<file path="config.mk">
export PLATFORM = asap7
export DESIGN_NAME = fsm1_stim_driver
export DESIGN_NICKNAME = d
export VERILOG_FILES = /design/src/rtl/fsm1_pkg.sv /design/src/rtl/fsm1_vec_buf.sv /design/src/rtl/fsm1_stim_driver.sv
export SDC_FILE = /design/constraint.sdc
export NUM_CORES = 1
export LEC_CHECK = 0
export BUFFER_PORTS_ARGS = -buffer_cell BUFx4_ASAP7_75t_R
export CORE_ASPECT_RATIO = 1.1
export CORE_MARGIN = 1
export CORE_UTILIZATION = 35
export CORNER = BC
export CTS_CLUSTER_DIAMETER = 50
export DETAILED_ROUTE_END_ITERATION = 10
export GPL_ROUTABILITY_DRIVEN = 0
export PLACE_DENSITY = 0.52
export SLEW_MARGIN = 15
export SYNTH_ARGS = -nofsm -noshare
export SYNTH_HDL_FRONTEND = slang
export SYNTH_SLANG_ARGS = --single-unit
</file>
<file path="constraint.sdc">
# times in ps, capacitances in fF
create_clock -name clk -period 265 [get_ports clk]
set_input_delay 53 -clock clk [delete_from_list [all_inputs] [get_ports clk]]
set_output_delay 53 -clock clk [all_outputs]
set_load 0.5 [all_outputs]
</file>
<file path="src/rtl/fsm1_pkg.sv">
// fsm1_pkg: shared state encoding and bit/state constants for the FSM1 stimulus driver
package fsm1_pkg;
    typedef enum logic [2:0] {IDLE, PREP, SEND, FLUSH, DONE} state_t;
    localparam int A_BIT = 3;
    localparam int B_BIT = 2;
    localparam int C_BIT = 1;
    localparam int D_BIT = 0;
    localparam logic [1:0] S00 = 2'b00;
    localparam logic [1:0] S01 = 2'b01;
    localparam logic [1:0] S10 = 2'b10;
    localparam logic [1:0] S11 = 2'b11;
endpackage

</file>
<file path="src/rtl/fsm1_vec_buf.sv">
// fsm1_vec_buf: DEPTH x 4 vector store, synchronous write and asynchronous read
module fsm1_vec_buf #(
    parameter int DEPTH = 8,
    localparam int AW = $clog2(DEPTH)
) (
    input  logic          clk,
    input  logic          we,
    input  logic [AW-1:0] waddr,
    input  logic [3:0]    wdata,
    input  logic [AW-1:0] raddr,
    output logic [3:0]    rdata
);
    logic [3:0] mem [DEPTH];
    // storage only; occupancy is tracked by the parent
    always_ff @(posedge clk)
        if (we) mem[waddr] <= wdata;
    assign rdata = mem[raddr];
endmodule

</file>
<file path="src/rtl/fsm1_stim_driver.sv">
// fsm1_stim_driver: buffers input vectors and replays them into FSM1, reporting each state response
module fsm1_stim_driver
    import fsm1_pkg::*;
#(
    parameter int DEPTH = 8,
    parameter int HOLD = 1,
    localparam int AW = $clog2(DEPTH),
    localparam int CW = AW + 1
) (
    input  logic          clk,
    input  logic          reset,
    input  logic          wr_en,
    input  logic [3:0]    wr_data,
    input  logic          clear,
    input  logic          start,
    input  logic          abort,
    output logic          A,
    output logic          B,
    output logic          C,
    output logic          D,
    output logic          fsm_rst,
    input  logic          M0,
    input  logic          M1,
    output logic          busy,
    output logic          done,
    output logic          resp_valid,
    output logic [AW-1:0] resp_idx,
    output logic [1:0]    resp_state,
    output logic [CW-1:0] count,
    output logic          full,
    output logic          wr_err
);
    localparam int HW = HOLD > 1 ? $clog2(HOLD) : 1;
    state_t state, state_n;
    logic [AW-1:0] rd_ptr, ptr_n, samp_idx, sidx_n, resp_idx_n;
    logic [HW-1:0] hold, hold_n;
    logic [CW-1:0] count_n;
    logic [3:0] vec, vec_n, rdata;
    logic [1:0] resp_state_n;
    logic samp_pend, pend_n, we, act, last;
    logic fsm_rst_n, busy_n, done_n, rv_n, full_n, err_n;

    fsm1_vec_buf #(.DEPTH(DEPTH)) u_buf (
        .clk(clk),
        .we(we),
        .waddr(count[AW-1:0]),
        .wdata(wr_data),
        .raddr(ptr_n),
        .rdata(rdata)
    );

    assign A = vec[A_BIT];
    assign B = vec[B_BIT];
    assign C = vec[C_BIT];
    assign D = vec[D_BIT];

    // state, pointers and every output are registered together
    always_ff @(posedge clk) begin
        if (reset) begin
            state      <= IDLE;
            rd_ptr     <= '0;
            hold       <= '0;
            samp_pend  <= 1'b0;
            samp_idx   <= '0;
            vec        <= '0;
            fsm_rst    <= 1'b0;
            busy       <= 1'b0;
            done       <= 1'b0;
            resp_valid <= 1'b0;
            resp_idx   <= '0;
            resp_state <= S00;
            count      <= '0;
            full       <= 1'b0;
            wr_err     <= 1'b0;
        end else begin
            state      <= state_n;
            rd_ptr     <= ptr_n;
            hold       <= hold_n;
            samp_pend  <= pend_n;
            samp_idx   <= sidx_n;
            vec        <= vec_n;
            fsm_rst    <= fsm_rst_n;
            busy       <= busy_n;
            done       <= done_n;
            resp_valid <= rv_n;
            resp_idx   <= resp_idx_n;
            resp_state <= resp_state_n;
            count      <= count_n;
            full       <= full_n;
            wr_err     <= err_n;
        end
    end

    // next state, buffer control and next output values; a sample is taken the cycle after a vector's last hold cycle
    always_comb begin
        state_n = state;
        ptr_n   = rd_ptr;
        hold_n  = hold;
        pend_n  = 1'b0;
        sidx_n  = samp_idx;
        count_n = count;
        err_n   = wr_err;
        we      = 1'b0;
        act     = abort && (state inside {PREP, SEND, FLUSH});
        last    = (CW'(rd_ptr) + CW'(1)) == count;
        case (state)
            IDLE:
                if (clear) begin
                    count_n = '0;
                    err_n   = 1'b0;
                end else if (start) begin
                    err_n   = wr_err | wr_en;
                    state_n = (count == '0) ? DONE : PREP;
                end else if (wr_en) begin
                    err_n   = wr_err | full;
                    we      = !full;
                    count_n = full ? count : count + CW'(1);
                end
            PREP: begin
                state_n = SEND;
                ptr_n   = '0;
                hold_n  = '0;
            end
            SEND:
                if (hold == HW'(HOLD - 1)) begin
                    hold_n  = '0;
                    pend_n  = 1'b1;
                    sidx_n  = rd_ptr;
                    state_n = last ? FLUSH : SEND;
                    ptr_n   = last ? rd_ptr : rd_ptr + AW'(1);
                end else begin
                    hold_n = hold + HW'(1);
                end
            FLUSH: state_n = DONE;
            DONE: state_n = IDLE;
            default: state_n = IDLE;
        endcase
        if (act) begin
            state_n = IDLE;
            pend_n  = 1'b0;
        end
        if (state != IDLE && wr_en) err_n = 1'b1;
        vec_n        = (state_n == SEND) ? rdata : 4'b0000;
        fsm_rst_n    = state_n == PREP;
        busy_n       = state_n != IDLE;
        done_n       = !act && (state == FLUSH || (state == DONE && count == '0));
        rv_n         = samp_pend && !act;
        resp_idx_n   = rv_n ? samp_idx : resp_idx;
        resp_state_n = rv_n ? {M1, M0} : resp_state;
        full_n       = count_n == CW'(DEPTH);
    end
endmodule

</file>
==> results.md, run 1 <==
- The count of routing violations after the opening detailed-route iteration is 57.
- The H-tree was split into 3 levels.
- The setup TNS after final layout is 0 ps.
- Entering global routing, the biggest net connects 13 pins.
- The maximum clock path buffer count is 2.
- The number of iterations in the first detailed-routing pass is 4.
- For this run, the number of Yosys warnings is 1.
- Global routing consumed, on the M2 layer, 14.14% of the routing resources.
- The die covers 180.4 um2.
- The synthesized netlist net count is 360.
- The root buffer cell chosen for the clock tree is BUFx4_ASAP7_75t_R.
- The number of hold buffers added after CTS was 0.
- For this run, global-route usage on M3 was measured as 11.31%.
- The clock-pin slew on the worst setup and hold paths is 16 ps.
- The library cell used most frequently in the layout, excluding fill and tap cells, is DFFHQNx1_ASAP7_75t_R.
- Measured against its own limit, the worst slew margin works out to 80.49%.
- In the synthesized netlist, the number of instances is 348.
- The final design utilization is 40.90%.
- Of the cells placed in the final design, the portion with a size suffix greater than 1 is 35.68%.
- The part of the Yosys area used for sequential elements is 38.89%.
- At the end of the flow, the number of nets in the layout was 392.
- Counting the buffers created by CTS gives 9.
- The remaining number of nets flagged by the antenna check after routing is 0.
- The worst-case setup slack after placement is 10.76 ps.
- For this configuration, the core starts out at a cell density of 35.47%.
- The number of distinct standard cells referenced by the synthesized netlist is 35.
- For this run, the top clock speed supported by timing is 3977 MHz.
- The die is 12.90 um wide.
- Dividing total power by cell area gives a power density of 15470 nW/um2.
- Setup repair after global routing left no endpoint under its margin.
- The kind of end point of the critical path is a flip-flop.
- Summing every instance area after synthesis gives 45.74 um2.
- The signal on the critical path passes through INVx1 -> AND4x1 -> AOI22x1 -> AO21x1 -> AND4x1 -> OR4x1 -> OA31x2 -> OAI22x1.
- The global-route track usage on M4 is 2.094%.
- In the global route stage, overall resource usage came out at 6.109%.
- The count of endpoints failing setup in the final report is 0.
- The via total after detailed routing is 3000.
- Along the worst hold path, the cell count comes to 2.
- The area added between synthesis and finish is 15.30%.
- Counting stages on the worst path, the most repeated cell is AND4x1_ASAP7_75t_R.
- The number of global-route vias before repair is 2723.
- The total count of hold-check failures in the final report is 0.
- The routed wire length is 850 um.
- The post-layout worst setup margin is 13.54 ps.
- Counting cells, the worst reg-to-reg path comes to 8.
- The flow ran to the end, and the final reports show no timing, DRC or antenna violations.
- Max-cap violations in this run came to 0.
- The leakage component of the power is 36.35 nW.
- The residual DRC count is 0.
- STA classifies the critical path startpoint as a flip-flop.
- The average wire per standard cell is 1.801 um.
- The critical path is of the reg -> reg type.
- The total overflow reported by the global router is 0.
- Buffers placed on the I/O ports in this run total 30.
- The shortest period the worst path allows is 251.5 ps.
- The busiest metal layer after global routing is M2.
- The required time reported for the critical path endpoint is 299 ps.
- Clock skew on the completed layout was measured at 3.231 ps.
- The vias per cell is 6.356.
- The number of antenna repair diodes is 0.
- Row generation in the floorplan step produced 44 rows.
- IR analysis of the VDD net gives a maximum drop of 7.038 mV.
- The library cells used most frequently in the layout, excluding fill and tap cells, are 61 x DFFHQNx1_ASAP7_75t_R, 39 x BUFx4_ASAP7_75t_R, 31 x INVx1_ASAP7_75t_R, 31 x AO21x1_ASAP7_75t_R, 28 x NOR2x1_ASAP7_75t_R.
- The stage delay of the slowest cell on the critical path is 47 ps.
- The pin slew with the least headroom to its limit is 62.44 ps.
- The min-delay analysis places its worst path in the category in -> reg.
- The total area inside the core boundary comes to 128.9 um2.
- The global-route wire length before repair is 1.356 mm.
- The CTS tree is built.
- For the worst-skew pair, the clock arrives at the later sink with an insertion delay of 48 ps.
- Along the worst path, the maximum fanout reaches 11.
- The die is 13.99 um tall.
- For this design the top-level I/O count stands at 31.
- The data arrival time of the critical path is 286 ps.
- The largest individual stage delay along the critical path comes from the cell DFFHQNx1_ASAP7_75t_R.
- The number of clock sinks seen by CTS is 61.
- After layout, the worst path uses 94.89% of the clock period.
- The sum of net half-perimeters after detailed placement is 660.2 um.
- The synthesized design contains 61 register bits.
- The max-slew violation total from the final report came to 0.
- Averaged over all synthesized cells, the footprint is 0.1314 um2.
[through the flow]
stage                     instance area [um2]  instances  total power, mW  hold slack [ps]
after floorplan                         45.74        348           0.4566            40.53
after global placement                  50.45        457           0.4749            42.62
after detailed placement                50.45        457           0.4751            43.27
after CTS                               52.72        472           0.8214            19.82
final                                   52.74        472           0.8159            20.89
after global routing                    52.74        472           0.8366            18.89
[power by group]
part	internal [mW]	switching, mW
clock	0.213	0.141
sequential	0.371	0.0126
combinational	0.0462	0.0322
total	0.630	0.186
[worst max-delay path, delay by kind of cell (launching register included)]
kind            cells  cell delay (ps)
flops               1               47
simple gates        3               77
compound gates      4               91
buf+inv             1               22
[cell type report]
type | instances | area, um2
Clock buffer | 12 | 2.027
Fill cell | 682 | 76.21
Multi-Input combinational cell | 230 | 24.17
Clock inverter | 3 | 0.2479
Tap cell | 88 | 2.566
Inverter | 34 | 1.589
Timing Repair Buffer | 44 | 4.345
Sequential cell | 61 | 17.79
[what timing repair did]
action / 4_1_cts / 5_1_grt
endpoints found under the hold margin: 0 / 0
gates resized for setup: 0 / 1
endpoints found under the setup margin: 0 / 4
setup buffers: 0 / 0
[cells in the mapped netlist]
master,number,area [um2]
BUFx3_ASAP7_75t_R,3,0.2624
XOR2x2_ASAP7_75t_R,2,0.3208
INVx2_ASAP7_75t_R,2,0.1166
NAND3x1_ASAP7_75t_R,1,0.1604
NAND2x1_ASAP7_75t_R,22,1.925
AOI211x1_ASAP7_75t_R,1,0.1750
DFFHQNx1_ASAP7_75t_R,61,17.79
OR4x1_ASAP7_75t_R,7,0.7144
BUFx2_ASAP7_75t_R,13,0.9477
OA22x2_ASAP7_75t_R,1,0.1458
OR2x2_ASAP7_75t_R,2,0.1750
AND2x2_ASAP7_75t_R,23,2.012
AO21x1_ASAP7_75t_R,31,2.712
AND5x1_ASAP7_75t_R,2,0.2333
OA211x2_ASAP7_75t_R,8,0.9331
OAI22x1_ASAP7_75t_R,5,0.7290
XNOR2x2_ASAP7_75t_R,3,0.4811
XNOR2x1_ASAP7_75t_R,3,0.5249
OA31x2_ASAP7_75t_R,12,2.624
OA21x2_ASAP7_75t_R,21,2.143
AND3x1_ASAP7_75t_R,17,1.487
INVx6_ASAP7_75t_R,1,0.1166
AOI22x1_ASAP7_75t_R,1,0.1458
OAI21x1_ASAP7_75t_R,1,0.1166
AND4x1_ASAP7_75t_R,14,1.429
NOR2x1_ASAP7_75t_R,28,2.449
BUFx4f_ASAP7_75t_R,1,0.1166
INVx1_ASAP7_75t_R,31,1.356
OR5x1_ASAP7_75t_R,2,0.2333
BUFx6f_ASAP7_75t_R,6,0.8748
NOR2x2_ASAP7_75t_R,1,0.1458
OR3x1_ASAP7_75t_R,16,1.400
OR3x2_ASAP7_75t_R,1,0.1021
AOI21x1_ASAP7_75t_R,3,0.3499
AO221x1_ASAP7_75t_R,2,0.2916
[sequential cells by signal, indices dropped and copies added (netlist names), 2 cells and up]
signal      cells
u_buf.mem      32
count           4
vec             4
rd_ptr          3
resp_idx        3
samp_idx        3
state           3
resp_state      2
[per-layer routing]
| layer | wire (um) | share of wire (%) |
|---|---|---|
| M2 | 372 | 44 |
| M3 | 399 | 47 |
| M4 | 49 | 5.8 |
| M5 | 28 | 3.3 |
| M6 | 0 | 0 |
| M7 | 0 | 0 |
[final timing paths]
path                                     to         from  slack, ps
worst min-delay path            samp_idx[1]        reset         21
worst min register to register  samp_idx[1]  samp_idx[1]         43
worst max register to register       vec[2]    rd_ptr[2]         14
worst max-delay path                 vec[2]    rd_ptr[2]         14
[logic make-up after synthesis]
logic type | after synthesis | share of synthesized area [%]
xor gates and xnor gates | 8 | 2.901
AOI/OAI and AO/OA | 86 | 22.66
and+or+nand+nor | 136 | 27.26
DFF | 61 | 38.89
buffers and inverters | 57 | 8.288
No activity file was read; power rests on OpenSTA's default activity.
==> inputs of run 2 (changes only) <==
Settings changed: PLACE_DENSITY 0.52 to 0.53.
Clock period 265 ps to 230 ps, I/O delays scaled along.
==> results.md, run 2 (synthesis results as in run 1) <==
- The ratio of total power to cell area is 17680 nW/um2.
- The critical path contains buffers and inverters numbering 2 combined.
- The max-slew violation total from the final report is 0.
- The total global-route track usage is 6.591%.
- The register with the most flip-flops in the layout has 32 of them.
- The die area is 180.4 um2.
- The setup TNS after final layout is -14.93 ps.
- After floorplanning, the core was sized to cover 128.9 um2.
- The internal portion of the total power is 771.6 uW.
- At the pin with the least slew margin, the transition time is 56.43 ps.
- The final layout contains 425 nets.
- Sequential cells account for 44.1% of the total power.
- The first global-routing pass estimated 1.466 mm of wire.
- The kind of end point of the critical path is a flip-flop.
- The family of cells with the greatest summed delay on the critical path is simple AND/OR/NAND/NOR gates.
- From synthesis to final layout, the design area changed by 23.81%.
- STA puts the critical path data arrival time at 270 ps.
- The maximum level of the CTS H-tree is 3.
- The count of routing violations after the opening detailed-route iteration is 38.
- The largest register by flop count is u_buf.mem.
- The critical path is of the reg -> reg type.
- 31 I/O pins were placed.
- Leaving out fill and tap cells, the most frequent cells in the layout are 60 x DFFHQNx1_ASAP7_75t_R, 39 x BUFx4_ASAP7_75t_R, 36 x BUFx3_ASAP7_75t_R.
- For this run, the slowest stage of the critical path takes 49 ps.
- 0 antenna diodes ended up in the layout.
- On the critical path, the stage with the largest delay is an instance of DFFHQNx1_ASAP7_75t_R.
- The final layout contains routed wiring with a total length of 903 um.
- The remaining number of nets flagged by the antenna check after routing is 0.
- Entering global routing, the biggest net connects 13 pins.
- The fraction of power spent switching nets is 22.92%.
- The number of iterations in the first detailed-routing pass is 2.
- The final design utilization is 43.92%.
- The peak supply drop is 8.154 mV.
- In the final layout, the registers with the most flip-flops are u_buf.mem (32), count (4), vec (4).
- Along the worst path, the maximum fanout reaches 8.
- The total count of hold-check failures in the final report is 0.
- Clock skew on the completed layout was measured at 3.066 ps.
- The cell seen most often among critical-path stages is OA31x2_ASAP7_75t_R.
- The signal on the critical path passes through INVx2 -> AND4x1 -> AOI22x1 -> AND3x1 -> BUFx6f -> OA31x2 -> OR4x1 -> OA31x2 -> OAI22x1.
- The CTS tree is built.
- The power share of the clock group is 46.3%.
- The number of clock sinks seen by CTS is 61.
- The tool flagged a number of max-cap violations equal to 0.
- The worst path uses 102.4% of the clock period.
- The min-delay analysis places its worst path in the category in -> reg.
- For the worst setup path, the data required time is 265 ps.
- The library cell used most frequently in the layout, excluding fill and tap cells, is DFFHQNx1_ASAP7_75t_R.
- During placement, the flow inserted port buffers numbering 30.
- The number of global-route vias before repair is 3035.
- The tightest slew margin relative to the limit is 82.36%.
- The sum of net half-perimeters after detailed placement is 702.1 um.
- For this run, design rule violations remaining after detail routing come to 0.
- The power dissipated by switching net loads is 229.4 uW.
- The logic gate share of total power is 9.6%.
- The sort of element at the start of the critical path is a flip-flop.
- Summed over all layers, the global routing overflow is 0.
- The die height is 13.99 um.
- The routed design could run at a clock period as short as 235.6 ps.
- Setup repair after global routing could not meet its margin everywhere.
- The maximum clock path buffer count is 2.
- The checks that failed: setup timing.
- The number of core rows is 44.
- The count of endpoints failing setup in the final report is 3.
- The run finished, with violations left.
- Clock-pin slew was measured on the worst setup and hold paths at 18 ps.
- CTS placed an instance of BUFx4_ASAP7_75t_R at the clock tree root.
- The average wire per standard cell is 1.785 um.
- The fraction of layout cells with a size suffix above 1 is 41.39%.
- TritonCTS created 9 clock buffers.
- The final worst hold slack is 14.54 ps.
- After detailed routing, the number of vias per cell comes to 6.306.
- The leakage component of the power is 42.19 nW.
- For the worst-skew pair, the clock arrives at the later sink with an insertion delay of 48 ps.
- For this configuration, the core starts out at a cell density of 35.47%.
- The upper clock frequency limit is 4244 MHz.
- After layout, the worst setup slack is -5.619 ps.
- In this run the horizontal extent of the chip is 12.90 um.
- The via total after detailed routing is 3191.
-- run 2: final cells by class --
cell class,count,area [um2]
Clock inverter,3,0.3062
Tap cell,88,2.566
Clock buffer,13,2.347
Timing Repair Buffer,76,7.669
Fill cell,665,72.32
Sequential cell,61,17.80
Multi-Input combinational cell,231,24.33
Inverter,34,1.604
-- run 2: worst paths after layout --
path / from / to / slack [ps] / cells past startpoint
setup / recovery: rd_ptr[2] / vec[2] / -6 / 9
hold / removal: reset / fsm_rst / 15 / 2
setup reg to reg: rd_ptr[2] / vec[2] / -6 / 9
hold reg to reg: samp_idx[1] / samp_idx[1] / 43 / 1
-- run 2: what timing repair did --
| item | 4_1_cts | 5_1_grt |
|---|---|---|
| setup buffers | 2 | 3 |
| endpoints found under the setup margin | 4 | 4 |
| hold buffers | 0 | 0 |
| pin swaps | 3 | 11 |
| hold endpoints to repair | 0 | 0 |
| gates resized for setup | 3 | 1 |
| cloned | 1 | 0 |
-- run 2: per-stage QoR --
stage | setup WS [ps] | instances | total power [mW] | instance area, um2
floorplan | -3.316 | 348 | 0.5261 | 45.78
global placement | -8.715 | 484 | 0.5515 | 53.35
detailed placement | -11.69 | 484 | 0.5514 | 53.35
CTS | -5.243 | 503 | 1.004 | 56.31
global route | -11.93 | 506 | 1.023 | 56.63
finish | -5.619 | 506 | 1.001 | 56.63
-- run 2: per-layer routing --
metal	wire length (um)	track usage, %	share of wire [%]
M2	370	14.56	41
M3	445	12.91	49
M4	53	1.961	5.9
M5	32	2.746	3.5
M6	0	0	0
M7	0	0	0
-- run 2: power groups by stage --
stage | combinational [mW] | sequential [mW] | clock [mW]
3_5_place_dp | 0.0945 | 0.457 | 0
6_report | 0.0957 | 0.442 | 0.464
4_1_cts | 0.0950 | 0.442 | 0.467
2_1_floorplan | 0.0725 | 0.454 | 0
5_1_grt | 0.100 | 0.442 | 0.480
3_3_place_gp | 0.0941 | 0.457 | 0
